[config.mk]
export PLATFORM = ihp-sg13g2
export DESIGN_NAME = uart_tx_arbiter
export DESIGN_NICKNAME = d
export VERILOG_FILES = /design/src/rtl/uart_tx_arbiter.sv
export SDC_FILE = /design/constraint.sdc
export NUM_CORES = 1
export LEC_CHECK = 0
export ABC_AREA = 1
export BUFFER_PORTS_ARGS = -buffer_cell sg13g2_buf_2
export CORE_ASPECT_RATIO = 1.25
export CORE_MARGIN = 17
export CORE_UTILIZATION = 50
export DETAILED_ROUTE_END_ITERATION = 10
export PLACE_DENSITY = 0.79
export SETUP_SLACK_MARGIN = 0.02
export SLEW_MARGIN = 20
export SYNTH_ARGS = -nofsm -noshare
export SYNTH_HDL_FRONTEND = slang
export SYNTH_SLANG_ARGS = --single-unit
export TNS_END_PERCENT = 100
[constraint.sdc]
create_clock -name clk -period 1.6 [get_ports clk]
set_input_delay 0.24 -clock clk [delete_from_list [all_inputs] [get_ports clk]]
set_output_delay 0.24 -clock clk [all_outputs]
set_load 0.02 [all_outputs]
[src/rtl/uart_tx_arbiter.sv]
// Round-robin arbiter that lets several requesters share one UART transmitter.
// A grant is held for a whole packet; a baud change is given time to settle before the first byte.
module uart_tx_arbiter #(
  parameter int NUM_REQ     = 4,
  parameter int DATA_W      = 8,
  parameter int SETTLE_CYC  = 4,
  parameter int TIMEOUT_CYC = 1024,
  localparam int ID_W       = (NUM_REQ > 1) ? $clog2(NUM_REQ) : 1
) (
  input  logic                        clk,
  input  logic                        rst,
  input  logic [NUM_REQ-1:0]          req_valid,
  input  logic [NUM_REQ*DATA_W-1:0]   req_data,
  input  logic [NUM_REQ*2-1:0]        req_baud,
  input  logic [NUM_REQ-1:0]          req_last,
  output logic [NUM_REQ-1:0]          req_ready,
  output logic [1:0]                  baud_sel,
  output logic                        tx_start,
  output logic [DATA_W-1:0]           tx_data,
  input  logic                        tx_done,
  output logic                        grant_valid,
  output logic [ID_W-1:0]             grant_id,
  output logic                        lock_timeout
);

  localparam int CNT_MAX = (SETTLE_CYC > TIMEOUT_CYC) ? SETTLE_CYC : TIMEOUT_CYC;
  localparam int CNT_W   = $clog2(CNT_MAX + 1);

  typedef enum logic [2:0] {
    ST_IDLE,
    ST_CONFIG,
    ST_LOAD,
    ST_BUSY,
    ST_HOLD
  } state_t;

  state_t              state_reg, state_next;
  logic [ID_W-1:0]     rr_ptr_reg, rr_ptr_next;
  logic [ID_W-1:0]     grant_id_reg, grant_id_next;
  logic                grant_valid_reg, grant_valid_next;
  logic [1:0]          baud_sel_reg, baud_sel_next;
  logic [DATA_W-1:0]   tx_data_reg, tx_data_next;
  logic                last_reg, last_next;
  logic [CNT_W-1:0]    cnt_reg, cnt_next;
  logic                lock_timeout_reg, lock_timeout_next;

  logic [DATA_W-1:0]   data_arr [NUM_REQ];
  logic [1:0]          baud_arr [NUM_REQ];
  logic                pick_found;
  logic [ID_W-1:0]     pick_id;
  logic                capture;
  logic [ID_W-1:0]     capture_id;

  genvar gi;
  generate
    for (gi = 0; gi < NUM_REQ; gi++) begin : g_req
      assign data_arr[gi]  = req_data[gi*DATA_W +: DATA_W];
      assign baud_arr[gi]  = req_baud[gi*2 +: 2];
      assign req_ready[gi] = (state_reg == ST_LOAD) && (grant_id_reg == ID_W'(gi));
    end
  endgenerate

  function automatic logic [ID_W-1:0] next_id(input logic [ID_W-1:0] id);
    if (int'(id) >= NUM_REQ - 1) return '0;
    return id + ID_W'(1);
  endfunction

  // First valid requester at or after rr_ptr; scanning downward lets the nearest one win.
  always_comb begin : p_pick
    int idx;
    logic [ID_W-1:0] cand;
    pick_found = 1'b0;
    pick_id    = '0;
    idx        = 0;
    cand       = '0;
    for (int k = NUM_REQ - 1; k >= 0; k--) begin
      idx = int'(rr_ptr_reg) + k;
      if (idx >= NUM_REQ) idx = idx - NUM_REQ;
      cand = ID_W'(idx);
      if (req_valid[cand]) begin
        pick_found = 1'b1;
        pick_id    = cand;
      end
    end
  end

  always_comb begin
    state_next        = state_reg;
    rr_ptr_next       = rr_ptr_reg;
    grant_id_next     = grant_id_reg;
    grant_valid_next  = grant_valid_reg;
    baud_sel_next     = baud_sel_reg;
    tx_data_next      = tx_data_reg;
    last_next         = last_reg;
    cnt_next          = cnt_reg;
    lock_timeout_next = 1'b0;
    capture           = 1'b0;
    capture_id        = grant_id_reg;

    case (state_reg)
      ST_IDLE: begin
        if (pick_found) begin
          grant_id_next    = pick_id;
          grant_valid_next = 1'b1;
          if (baud_arr[pick_id] != baud_sel_reg) begin
            state_next    = ST_CONFIG;
            baud_sel_next = baud_arr[pick_id];
            cnt_next      = '0;
          end else begin
            state_next = ST_LOAD;
            capture    = 1'b1;
            capture_id = pick_id;
          end
        end
      end
      ST_CONFIG: begin
        if (cnt_reg >= CNT_W'(SETTLE_CYC - 1)) begin
          state_next = ST_LOAD;
          capture    = 1'b1;
        end else begin
          cnt_next = cnt_reg + CNT_W'(1);
        end
      end
      ST_LOAD: begin
        state_next = ST_BUSY;
      end
      ST_BUSY: begin
        if (tx_done) begin
          if (last_reg) begin
            state_next       = ST_IDLE;
            grant_valid_next = 1'b0;
            rr_ptr_next      = next_id(grant_id_reg);
          end else begin
            state_next = ST_HOLD;
            cnt_next   = '0;
          end
        end
      end
      ST_HOLD: begin
        // The packet keeps the baud of its first byte, so no reconfiguration here.
        if (req_valid[grant_id_reg]) begin
          state_next = ST_LOAD;
          capture    = 1'b1;
        end else if (cnt_reg >= CNT_W'(TIMEOUT_CYC - 1)) begin
          state_next        = ST_IDLE;
          grant_valid_next  = 1'b0;
          rr_ptr_next       = next_id(grant_id_reg);
          lock_timeout_next = 1'b1;
        end else begin
          cnt_next = cnt_reg + CNT_W'(1);
        end
      end
      default: begin
        state_next = ST_IDLE;
      end
    endcase

    // Byte and last flag are captured on the edge entering LOAD so tx_data is valid with tx_start.
    if (capture) begin
      tx_data_next = data_arr[capture_id];
      last_next    = req_last[capture_id];
    end
  end

  always_ff @(posedge clk) begin
    if (rst) begin
      state_reg        <= ST_IDLE;
      rr_ptr_reg       <= '0;
      grant_id_reg     <= '0;
      grant_valid_reg  <= 1'b0;
      baud_sel_reg     <= 2'd0;
      tx_data_reg      <= '0;
      last_reg         <= 1'b0;
      cnt_reg          <= '0;
      lock_timeout_reg <= 1'b0;
    end else begin
      state_reg        <= state_next;
      rr_ptr_reg       <= rr_ptr_next;
      grant_id_reg     <= grant_id_next;
      grant_valid_reg  <= grant_valid_next;
      baud_sel_reg     <= baud_sel_next;
      tx_data_reg      <= tx_data_next;
      last_reg         <= last_next;
      cnt_reg          <= cnt_next;
      lock_timeout_reg <= lock_timeout_next;
    end
  end

  assign tx_start     = (state_reg == ST_LOAD);
  assign tx_data      = tx_data_reg;
  assign baud_sel     = baud_sel_reg;
  assign grant_valid  = grant_valid_reg;
  assign grant_id     = grant_id_reg;
  assign lock_timeout = lock_timeout_reg;

endmodule

==> flow_results.org, run 1 <==
** Synth
- Commonest register cell after synthesis :: dfrbpq_1
- Average footprint of a synthesized cell :: 12.9 um2
- Distinct cell type count after synthesis :: 33
- Synthesized instance count :: 341
- Ys Warns :: 1
- Ranked by total cell area, the synthesized netlist is headed by dfrbpq_1, nand3_1, nand2_2, o21ai_1, nand2_1.
- Cell taking the most area after synthesis :: dfrbpq_1
- Total of flip-flops plus latches after synthesis :: 31
- Sequential area share after synthesis :: 34.4%
- The synthesized design devotes to its leading area cell type 34.4% of total area.
- Summing every instance area after synthesis gives 4410 um2.

** GRT
- The number of global-route vias before repair was 3004.
- Global routing finished with a remaining overflow of 0.
- Total Routing Usage GR :: 9.69%
- The first global-routing pass estimated 18.0 mm of wire.
- Maximum number of pins on one net before global-route repair :: 9
- The number of antenna violations at the first check in global routing is 0.

** Setup path
- Critical path endpoint category :: flip-flop
- STA classifies the critical path startpoint as a flip-flop.
- Of all nets on the critical path, the largest fanout is 8.
- Required time worst endpoint :: 1.71 ns
- STA puts the critical path data arrival time at 2.32 ns.
- The worst setup path is of the reg -> reg kind.

** Layout
- The register with the most flip-flops in the layout has 11 of them.
- Net count, final :: 614
- Of the cells placed in the final design, the portion with a size suffix greater than 1 is 33.6%.
- Once layout is complete, the utilization of the core stands at 76.9%.
- Synthesis-to-layout area growth :: 48.7%
- The number of antenna diodes in the final layout is 0.

** Clock network
- After clock tree synthesis, the clock-pin slew on the worst setup and hold paths is 0.04 ns.
- TritonCTS built the clock tree.
- Inserted Clock Buffers :: 9
- The clock reaches the later pin of the worst-skew pair after 0.22 ns.
- Longest Clk Path Bufs :: 2
- Counting every sink on the clock net gives 31.
- CTS placed an instance of buf_4 at the clock tree root.
- The H-tree generated during clock tree synthesis spans 3 levels.

** Timing
- The max-fanout violation count was 0.
- Count of final max-slew check failures :: 0
- Final cycle utilization of the critical path :: 138%
- Setup repair after global routing could not meet its margin everywhere.
- The number of failing hold endpoints at the final stage was 0.
- Max_slew headroom :: 85.0%
- On the final layout, the worst hold slack is 0.221 ns.
- Maximum clock frequency :: 0.452 GHz
- Slew of the pin with the lowest slew margin :: 0.376 ns
- Setup-failing EPs final :: 24
- Crit path setup slack, layout :: -0.612 ns
- Skew final :: 0.00448 ns
- Post-layout minimum cycle time :: 2.21 ns

** Run
- Max Cap Viol :: 0

** Route
- Dividing the detail-routed wire length by the instance count gives 21.0 um.
- The routed layout has 3158 vias.
- Final wirelength :: 12.0 mm
- Number of iterations in the first detailed-routing pass :: 4
- After the first detailed-routing iteration, the DRC count stood at 214.
- Number of nets with antenna violations after detailed routing :: 0
- Average via count per standard cell :: 5.56
- After detailed routing, the number of remaining DRC violations is 0.

** Pwr
- Net switching is 39.9% of the power.
- Comb power frac :: 65.4%
- In this run, flip-flops and latches consume 26.6% of the power.
- Clock power share :: 8.0%
- Worst IR Drop VDD :: 17000 uV
- Summing internal, switching and leakage power gives 5.72 mW.
- Switching power of the nets :: 2.28 mW
- Leakage power summed over all cells :: 173 nW
- The internal portion of the total power is 3.43 mW.
- Cell area power density :: 872 nW/um2

** Floorplan
- The floorplan step set the die height to 139 um.
- Starting utilization of the core area :: 51.7%
- During tapcell insertion the tool placed 0 well taps.
- The floorplan has 27 rows.
- Pin placement for this block handled 70 I/O pins.
- Die outline area :: 16400 um2
- From left edge to right edge, the die measures 118 um.
- Core box area :: 8520 um2

** Run status
- The checks that failed: negative setup slack.
- Run status :: complete, but fails checks

** Placement
- Port Buf Inserts :: 69
- After legalization and detailed placement, the total HPWL measured 8.38 mm.
- OpenSTA, run right after detailed placement, puts the worst setup slack at -0.401 ns.
- Final estimated routing congestion in global placement :: 0.560

** Worst hold path
- The path class of the tightest hold or removal check is in -> reg.
per-layer routing:
metal	wire, um	share of wire, %	GRT usage [%]
Metal5	0	0	0
Metal2	6690	56	26.7
Metal4	903	7.6	1.32
Metal3	4360	36	12.6
layout make-up:
cell class | count | area [um2]
multi-input cells | 260 | 2550
clock buffers | 15 | 174
tie cells | 31 | 225
flip-flops and latches | 31 | 1520
fillers | 386 | 1970
repair buffers | 196 | 1850
clock inverters | 1 | 5.44
inverters | 34 | 225
stage by stage:
step	TNS, ns	area (um2)	std cells
finish	-12.08	6560	568
global route	-17.25	6560	568
CTS	-6.70	6290	555
detailed placement	-7.89	5820	511
global placement	-6.41	5820	511
floorplan	-1.22	4640	371
synthesized netlist by cell type, drive strengths merged (3+ instances only):
cell    count
nand3      73
nor3       14
buf        15
nor2b       3
nand2      55
nor2       31
nand2b      3
nor4        4
o21ai      29
a22oi       3
inv        34
dfrbpq     31
a21oi      32
critical path: stages, from the launching register on:
cell,delay [ns]
dfrbpq_2,0.28
xor2_1,0.18
nand2_2,0.07
nand2_2,0.05
nand2_2,0.06
nand3_1,0.05
buf_4,0.10
nand2_2,0.08
nand2_2,0.04
nand3_1,0.18
nand2_2,0.10
nand2_2,0.07
nand2_2,0.05
buf_2,0.09
buf_8,0.07
nand4_1,0.15
buf_4,0.14
buf_4,0.09
nand3_1,0.04
nand3_1,0.10
nand2_2,0.05
a21oi_2,0.04
power groups by stage:
stage	registers (mW)	logic [mW]	clock network, mW
after detailed placement	1.52	2.90	0
after CTS	1.51	3.12	0.464
after floorplan	1.54	1.87	0
final	1.52	3.74	0.459
after global placement	1.51	2.82	0
after global routing	1.54	4.07	0.508
what timing repair did:
item | 4_1_cts | 5_1_grt
setup buffers | 28 | 13
pin swaps | 27 | 43
hold buffers | 0 | 0
endpoints found under the setup margin | 27 | 29
gates resized for setup | 20 | 31
cells in the final DEF, fill, tap and decap left out, types with 2 or more instances in the layout:
cell type / netlist / routed
buf_2: 1 / 81
nor3_2: 2 / 5
buf_4: 2 / 16
nand2_1: 30 / 18
a22oi_1: 3 / 3
nor4_1: 3 / 3
buf_1: 7 / 100
tiehi: 1 / 31
nor3_1: 12 / 9
a21oi_2: 9 / 12
a221oi_1: 2 / 2
nor2_2: 5 / 13
inv_2: 0 / 5
or2_1: 2 / 2
buf_8: 4 / 14
dfrbpq_2: 0 / 3
nor2b_1: 3 / 3
a21oi_1: 23 / 20
and3_1: 2 / 2
nand2_2: 25 / 37
nand3_1: 73 / 73
nor2_1: 26 / 18
nand3b_1: 2 / 2
nand2b_1: 2 / 2
inv_8: 2 / 2
o21ai_1: 29 / 29
dfrbpq_1: 31 / 28
inv_1: 32 / 27
nand4_1: 2 / 2
logic make-up (layout without fill, tap and decap cells):
| kind of cell | count (synthesis) | after routing | synth area share (%) |
|---|---|---|---|
| compound gates | 66 | 66 | 15.1 |
| xor+xnor | 2 | 2 | 0.658 |
| simple gates | 192 | 192 | 39.7 |
| other cells | 1 | 31 | 0.165 |
| buf+inv | 49 | 246 | 9.96 |
| flops | 31 | 31 | 34.4 |
final timing paths:
check,start,to,slack [ns],cells after the start
worst min-delay path,rst,cnt_reg[0],0.22,2
worst max-delay path,rr_ptr_reg[0],tx_data[1],-0.61,21
worst min register to register,cnt_reg[10],cnt_reg[10],0.31,1
worst max register to register,rr_ptr_reg[0],tx_data[1],-0.61,21
Power figures use the tool's default switching activity.
==> run 2, diff against run 1 <==
CORE_UTILIZATION = 34   (was 50)
PLACE_DENSITY = unset   (was 0.79)
SKIP_LAST_GASP = 1   (was unset)
==> run 2 against run 1 <==
Maximum frequency rose by 11%; design area fell by 4.2%; sequential share of layout area rose by 1.0 points; setup slack improved by 0.22 ns; via count fell by 7.3%; global-route usage fell by 2.7 points; hold slack got worse by 0.0093 ns; power fell by 8.7%; the flow still finishes with violations (negative setup slack); largest power group unchanged.
==> flow_results.org, run 2 (synthesis results as in run 1) <==
** Worst hold path
- The tightest min-delay check is of the in -> reg type.
- The cell depth of the worst hold path was 2 (unchanged).

** Setup path
- The largest fanout on the critical path was 8 (unchanged).
- The critical path buffer and inverter count was 3 (-2).
- Worst Reg-to-Reg Cells :: 20 (-4.8%)
- The arrival time of the worst setup path came to 2.10 ns (-0.22 ns).
- Critical path launch point type :: flip-flop
- Cell occurring most often along the worst timing path :: nand2_2
- Cell chain of the critical path :: xnor2_1 -> nand2_2 -> nand2_2 -> nand2_2 -> nand2_1 -> nand2_2 -> buf_1 -> nand3_1 -> nand3_1 -> nand2_2 -> nand2_2 -> nand2_2 -> nand3_1 -> buf_2 -> nand2_2 -> buf_8 -> nand3_1 -> nand3_1 -> nand2_2 -> a21oi_2
- The delay contributed by the slowest stage of the critical path was 0.27 ns (about the same).
- Critical path endpoint category :: flip-flop
- The worst setup path is of the reg -> reg kind.
- Path length in cells of the critical path :: 20 (-4.8%)
- The data required time at the worst endpoint is 1.71 ns (about the same).
- Broken down by cell family, the worst path's largest delay share belongs to simple AND/OR/NAND/NOR gates.
- Worst path slowest cell :: dfrbpq_2

** Floorplan
- The area of the die was 21900 um2 (+34%).
- Floorplan die height :: 161 um (+16%)
- Tap cells :: 0 (unchanged)
- The core outline area came to 12600 um2 (+48%).
- The overall die width is 136 um (+15%).
- Number of top-level design ports :: 70 (unchanged)
- Starting utilization of the core area :: 34.9% (-17 points)
- The row count came to 33 (+22%).

** Route
- The first-pass iteration count of the detailed router is 4 (unchanged).
- The routed length per placed instance came to 19.5 um (-7.3%).
- Metal4 routed wirelength :: 585 um (-35%)
- The Metal2 wire length was 5.74 mm (-14%).
- Number of nets with antenna violations after detailed routing :: 0 (unchanged)
- The Metal3 layer wire length in the routed design was 4.29 mm (-1.5%).
- The number of DRC violations after detailed-routing iteration 0 was 166 (-22%).
- The number of vias after detailed routing was 2926 (-7.3%).
- Average via count per standard cell :: 5.38 (-3.3%)
- Count of unresolved DRC violations after routing :: 0 (unchanged)
- After detailed routing, no signal wire sits above Metal4.
- Final wirelength :: 10.6 mm (-11%)

** Clock network
- The clock-pin slew of the registers on the worst-case setup and hold paths was 0.04 ns (about the same).
- The cts-stage hold buffer count is 0 (unchanged).
- Clock net sink count :: 31 (unchanged)
- Inserted Clock Buffers :: 9 (unchanged)
- TritonCTS built the clock tree.
- The deepest level of the CTS H-tree is 3 (unchanged).
- Insertion delay of the later-clocked pin in the worst-skew pair :: 0.23 ns (about the same)
- The maximum buffer depth of the clock tree came to 2 (unchanged).
- Root Driver :: buf_4

** Layout
- Synthesis-to-layout area growth :: 42.6%
- The number of flip-flops in the largest register came to 11 (unchanged).
- Fill cells :: 790 (+100%)
- Final antenna diode count :: 0 (unchanged)
- Most common library cell in the layout ignoring fill and taps :: buf_1
- Most frequent cells in the layout :: buf_1, buf_2, nand3_1, nand2_2
- Final Util :: 49.7% (-27 points)
- Non-filler instance count after layout :: 544 (-4.2%)
- The layout cell share with drive strength beyond 1 is 31.3% (-2.4 points).
- Net count, final :: 590 (-3.9%)

** Pwr
- Sequential Power Share :: 29.1% (+2.5 points)
- The cell-internal power was 3.19 mW (-7.2%).
- Cell area power density :: 831 nW/um2 (-4.8%)
- Switching power of the nets :: 2.03 mW (-11%)
- The worst supply voltage drop on vdd is 8320 uV (-51%).
- The fraction of power spent switching nets came to 39.0% (-0.98 points).
- Leakage power summed over all cells :: 429 nW (+150%)
- Clock power share :: 8.6% (+0.6 points)
- Comb power frac :: 62.3% (-3.1 points)
- Overall power consumption :: 5.22 mW (-8.7%)

** Placement
- Post-placement setup slack :: -0.380 ns (+0.0207 ns)
- The routability congestion estimate from global placement is 0.588 (+4.9%).
- The total half-perimeter wirelength after legalization and detailed placement is 8.60 mm (+2.6%).
- The cell count after placement is 513 (+0.39%).
- Port Buf Inserts :: 69 (unchanged)

** GRT
- The number of antenna violations at the first check in global routing was 0 (unchanged).
- Wire length of the first global-routing pass :: 17.3 mm (-4.0%)
- The total grt overflow was 0 (unchanged).
- The combined global-route utilization of all metal layers was 6.96% (-2.7 points).
- The pin count of the biggest net entering global routing is 9 (unchanged).
- The number of global-route vias before repair came to 2895 (-3.6%).

** Timing
- Pins over their fanout limit :: 0 (unchanged)
- The post-route minimum period is 1.99 ns (-0.218 ns).
- Final hold violations :: 0 (unchanged)
- The final-report max-slew violation count was 0 (unchanged).
- Maximum clock frequency :: 0.502 GHz (+11%)
- The worst path setup slack after routing was -0.394 ns (+0.218 ns).
- Slew of the pin with the lowest slew margin :: 0.331 ns (-0.0453 ns)
- The headroom to the max-slew limit is 86.8% (+1.8 points).
- The setup violation total in the final timing report came to 26 (+8.3%).
- Final cycle utilization of the critical path :: 125% (-14 points)
- The clock skew is 0.00932 ns (+0.00484 ns).
- Setup repair after global routing could not meet its margin everywhere.

** Run
- The number of max-cap violations came to 0 (unchanged).

** Run status
- Run status :: complete, but fails checks
- The final reports fail on negative setup slack.
run 2: changes by cell type in the layout (fill, tap and decap cells not counted), moves of 4 or more:
cell,previous run,this run
buf_1,100,83
buf_8,14,10
inv_1,27,31
nand2_1,18,22
nand2_2,37,33
run 2: per-layer routing:
layer	vias to the layer above	track usage, %
Metal3	102	10.1
Metal5	-	0
Metal4	0	0.228
Metal2	1255	18.3
Metal1	1569	-
run 2: layout make-up:
cell class | instances | area, um2 | share of cell area [%]
clock buffer | 15 | 174 | 2.77
clock inverter | 1 | 5.44 | 0.0866
inverter | 34 | 214 | 3.41
multi-input combinational | 260 | 2510 | 39.9
sequential | 31 | 1520 | 24.2
tie | 31 | 225 | 3.58
timing repair buffer | 172 | 1630 | 26.0
run 2: path summary, 6_finish.rpt:
check,startpoint,slack [ns],to
max,rr_ptr_reg[0],-0.39,tx_data[5]
max reg2reg,rr_ptr_reg[0],-0.39,tx_data[5]
min,rst,0.21,cnt_reg[0]
min reg2reg,grant_valid,0.31,grant_valid
run 2: power by group through the flow:
| stage | clock (mW) | sequential (mW) | combinational (mW) |
|---|---|---|---|
| floorplan | 0 | 1.54 | 1.87 |
| global placement | 0 | 1.52 | 2.95 |
| detailed placement | 0 | 1.53 | 3.01 |
| CTS | 0.464 | 1.52 | 3.10 |
| global route | 0.502 | 1.54 | 3.61 |
| finish | 0.450 | 1.52 | 3.25 |
run 2: what timing repair did:
item	in CTS	in global routing
setup buffers	11	7
endpoints found under the setup margin	27	29
pin swaps	7	17
resized for setup	7	17
cloned	0	0
run 2: through the flow:
step	area, um2	TNS (ns)	hold slack, ns
final	6290	-7.00	0.211
after global placement	5910	-7.02	0.290
after floorplan	4640	-1.22	0.275
after detailed placement	5910	-7.43	0.294
after CTS	6170	-7.02	0.204
after global routing	6290	-11.40	0.212
run 2: worst register-to-register path, stage delays in order (launching register included):
cell	delay (ns)
dfrbpq_2	0.27
xnor2_1	0.17
nand2_2	0.09
nand2_2	0.05
nand2_2	0.05
nand2_1	0.05
nand2_2	0.08
buf_1	0.08
nand3_1	0.04
nand3_1	0.12
nand2_2	0.07
nand2_2	0.05
nand2_2	0.05
nand3_1	0.13
buf_2	0.12
nand2_2	0.07
buf_8	0.10
nand3_1	0.09
nand3_1	0.07
nand2_2	0.06
a21oi_2	0.06
==> run 3, diff against run 2 <==
==> constraint.sdc (replaced) <==
create_clock -name clk -period 1.6 [get_ports clk]
set_input_delay 0 -clock clk [delete_from_list [all_inputs] [get_ports clk]]
set_output_delay 0 -clock clk [all_outputs]
set_load 0.02 [all_outputs]
==> run 3 against run 2 <==
The flow still finishes with violations (negative setup slack); clock-buffer cell count did not move; critical path depth fell by 1; via count rose by 0.75%; setup slack got worse by 0.041 ns; wire length rose by 1.3%; combinational power rose by 4%; first-iteration DRC count rose by 29%; global-route usage barely moved; die area did not move; largest cell class unchanged.
==> flow_results.org, run 3 (synthesis results as in run 1) <==
** Run status
- Run status :: complete, but fails checks
- Violated checks :: negative setup slack

** Placement
- The number of buffers added on ports was 69 (unchanged).
- Post-DP HPWL :: 8.68 mm (+0.92%)
- Placed instance area :: 5840 um2 (-1.1%)
- Final estimated routing congestion in global placement :: 0.584 (-0.68%)
- Instance count after placement with tap cells included :: 510 (-0.58%)

** Floorplan
- The core outline area was 12600 um2 (unchanged).
- The initial core utilization came to 34.9% (unchanged).
- Floorplan die height :: 161 um (unchanged)
- The overall die width is 136 um (unchanged).
- FP Rows :: 33 (unchanged)
- The number of placed I/O pins came to 70 (unchanged).
- The area of the die came to 21900 um2 (unchanged).
- Tap cells :: 0 (unchanged)

** Clock network
- In this run the clock root is driven by a buf_4.
- Longest Clk Path Bufs :: 2 (unchanged)
- TritonCTS built the clock tree.
- H-tree level count :: 3 (unchanged)
- The clock-pin slew of the registers on the worst-case setup and hold paths came to 0.04 ns (about the same).
- The worst-skew pair later-pin latency is 0.23 ns (about the same).
- Inserted Clock Buffers :: 9 (unchanged)
- Clock net sink count :: 31 (unchanged)

** Timing
- Slew of the pin with the lowest slew margin :: 0.325 ns (-0.00606 ns)
- The fraction of the cycle the final worst path needs came to 127% (+2.6 points).
- Skew final :: 0.0104 ns (+0.00104 ns)
- The post-route minimum period came to 2.03 ns (+0.0409 ns).
- The worst path setup slack after routing came to -0.435 ns (-0.0409 ns).
- The final-report max-slew violation count was 0 (unchanged).
- Final hold violations :: 0 (unchanged)
- Unrepaired setup endpoints after global routing :: true
- The maximum clock frequency was 0.491 GHz (-2.0%).
- The setup violation total in the final timing report was 24 (-7.7%).
- Pins over their fanout limit :: 0 (unchanged)
- Max_slew headroom :: 87.1% (+0.24 points)
- Final total negative setup slack :: -8.13 ns (-1.13 ns)

** Worst hold path
- In this run the worst hold path is classified as in -> reg.

** Pwr
- The combinational cell fraction of total power is 63.2% (+0.9 points).
- Sequential Power Share :: 28.4% (-0.7 points)
- The worst supply voltage drop on vdd came to 9410 uV (+13%).
- Leakage power summed over all cells :: 425 nW (-1.1%)
- Clock power share :: 8.4% (-0.2 points)
- Switching power of the nets :: 2.10 mW (+3.4%)
- Internal power contribution :: 3.25 mW (+2.0%)
- The total power draw came to 5.35 mW (+2.5%).
- Cell area power density :: 844 nW/um2 (+1.6%)
- The fraction of power spent switching nets came to 39.3% (+0.32 points).

** GRT
- The pin count of the biggest net entering global routing was 9 (unchanged).
- Residual overflow from global routing :: 0 (unchanged)
- Vias in the first global route :: 2998 (+3.6%)
- The global-route wire length before repair is 17.6 mm (+1.6%).
- Initial antenna violation count :: 0 (unchanged)
- Total Routing Usage GR :: 7.00% (+0.037 points)

** Layout
- The number of flip-flops in the largest register is 11 (unchanged).
- The final non-filler cell area is 6340 um2 (+0.89%).
- From synthesis to final layout, the design area changed by 43.8%.
- The library cell used most frequently in the layout, excluding fill and tap cells, is buf_2.
- Share of final-layout standard cells stronger than drive strength 1 :: 33.9% (+2.6 points)
- Net count, final :: 589 (-0.17%)
- The post-layout instance count excluding filler cells is 543 (-0.18%).
- The antenna diode count came to 0 (unchanged).
- Fill cells :: 790 (unchanged)
- The library cells used most frequently in the layout, excluding fill and tap cells, are buf_2, buf_1, nand3_1, nand2_2, tiehi.

** Route
- Count of unresolved DRC violations after routing :: 0 (unchanged)
- Number of nets with antenna violations after detailed routing :: 0 (unchanged)
- The number of vias after detailed routing came to 2948 (+0.75%).
- The first-pass iteration count of the detailed router came to 4 (unchanged).
- The detail-routed via count per cell is 5.43 (+0.94%).
- Final wirelength :: 10.8 mm (+1.3%)
- Number of DRC violations after detailed-routing iteration 0 :: 214 (+29%)
- The routed length per placed instance came to 19.8 um (+1.5%).

** Run
- Max Cap Viol :: 0 (unchanged)

** Setup path
- The critical path is of the reg -> reg type.
- The worst setup path is captured at a flip-flop.
- Critical path launch point type :: flip-flop
- The largest fanout on the critical path came to 8 (unchanged).
- Required time worst endpoint :: 1.71 ns (about the same)
- Endpoint arrival time on the critical path :: 2.14 ns (+0.04 ns)
run 3: power groups by stage:
stage / clock network, mW / registers, mW / logic, mW
6_report: 0.451 / 1.52 / 3.38
5_1_grt: 0.508 / 1.54 / 3.74
4_1_cts: 0.465 / 1.52 / 3.09
3_5_place_dp: 0 / 1.53 / 2.96
3_3_place_gp: 0 / 1.52 / 2.89
2_1_floorplan: 0 / 1.54 / 1.87
run 3: critical path, stage by stage (launching register included):
cell      delay (ns)
dfrbpq_2        0.27
xnor2_1         0.15
buf_1           0.10
nand2_2         0.05
nand2_2         0.03
nand3_1         0.09
a21oi_2         0.14
nand3_1         0.16
nand2_2         0.06
nand2_2         0.05
nand2_2         0.04
buf_1           0.10
buf_8           0.08
nand4_1         0.11
buf_4           0.12
buf_1           0.09
nand3_1         0.05
nand3_1         0.11
nand2_2         0.06
a21oi_2         0.05
run 3: metal layers:
metal	GRT usage (%)	part of all wire, %	vias to the layer above	wire length (um)
Metal5	0	0	-	0
Metal4	0.332	3.9	0	417
Metal3	10.5	41	82	4410
Metal2	17.9	55	1304	5930
Metal1	-	-	1562	-
run 3: per-stage QoR:
stage	setup WS [ns]	util (%)	hold slack (ns)
2_1_floorplan	-0.136	-	0.164
3_3_place_gp	-0.289	46.2	0.210
3_5_place_dp	-0.361	46.2	0.218
4_1_cts	-0.329	48.9	0.0658
5_1_grt	-0.623	50.2	0.0616
6_report	-0.435	50.2	0.0790
run 3: final timing paths:
path / slack, ns / end / depth (start not counted) / from
worst min-delay path: 0.08 / last_reg / 5 / req_last[3]
worst max register to register: -0.43 / tx_data[6] / 19 / rr_ptr_reg[0]
worst max-delay path: -0.43 / tx_data[6] / 19 / rr_ptr_reg[0]
worst min register to register: 0.31 / cnt_reg[10] / 1 / cnt_reg[10]
run 3: final cells by class:
class	instances	area [um2]	area share, %
multi-input combinational	260	2530	40.0
timing repair buffer	171	1650	26.1
sequential	31	1520	24.0
tie	31	225	3.55
inverter	34	223	3.52
clock buffer	15	174	2.75
clock inverter	1	5.44	0.0858
run 3: repair_timing:
item / 4_1_cts / 5_1_grt
hold buffers: 1 / 0
setup endpoints to repair: 27 / 27
endpoints found under the hold margin: 7 / 0
gates resized for setup: 18 / 22
setup buffers: 9 / 8
pin swaps: 25 / 24
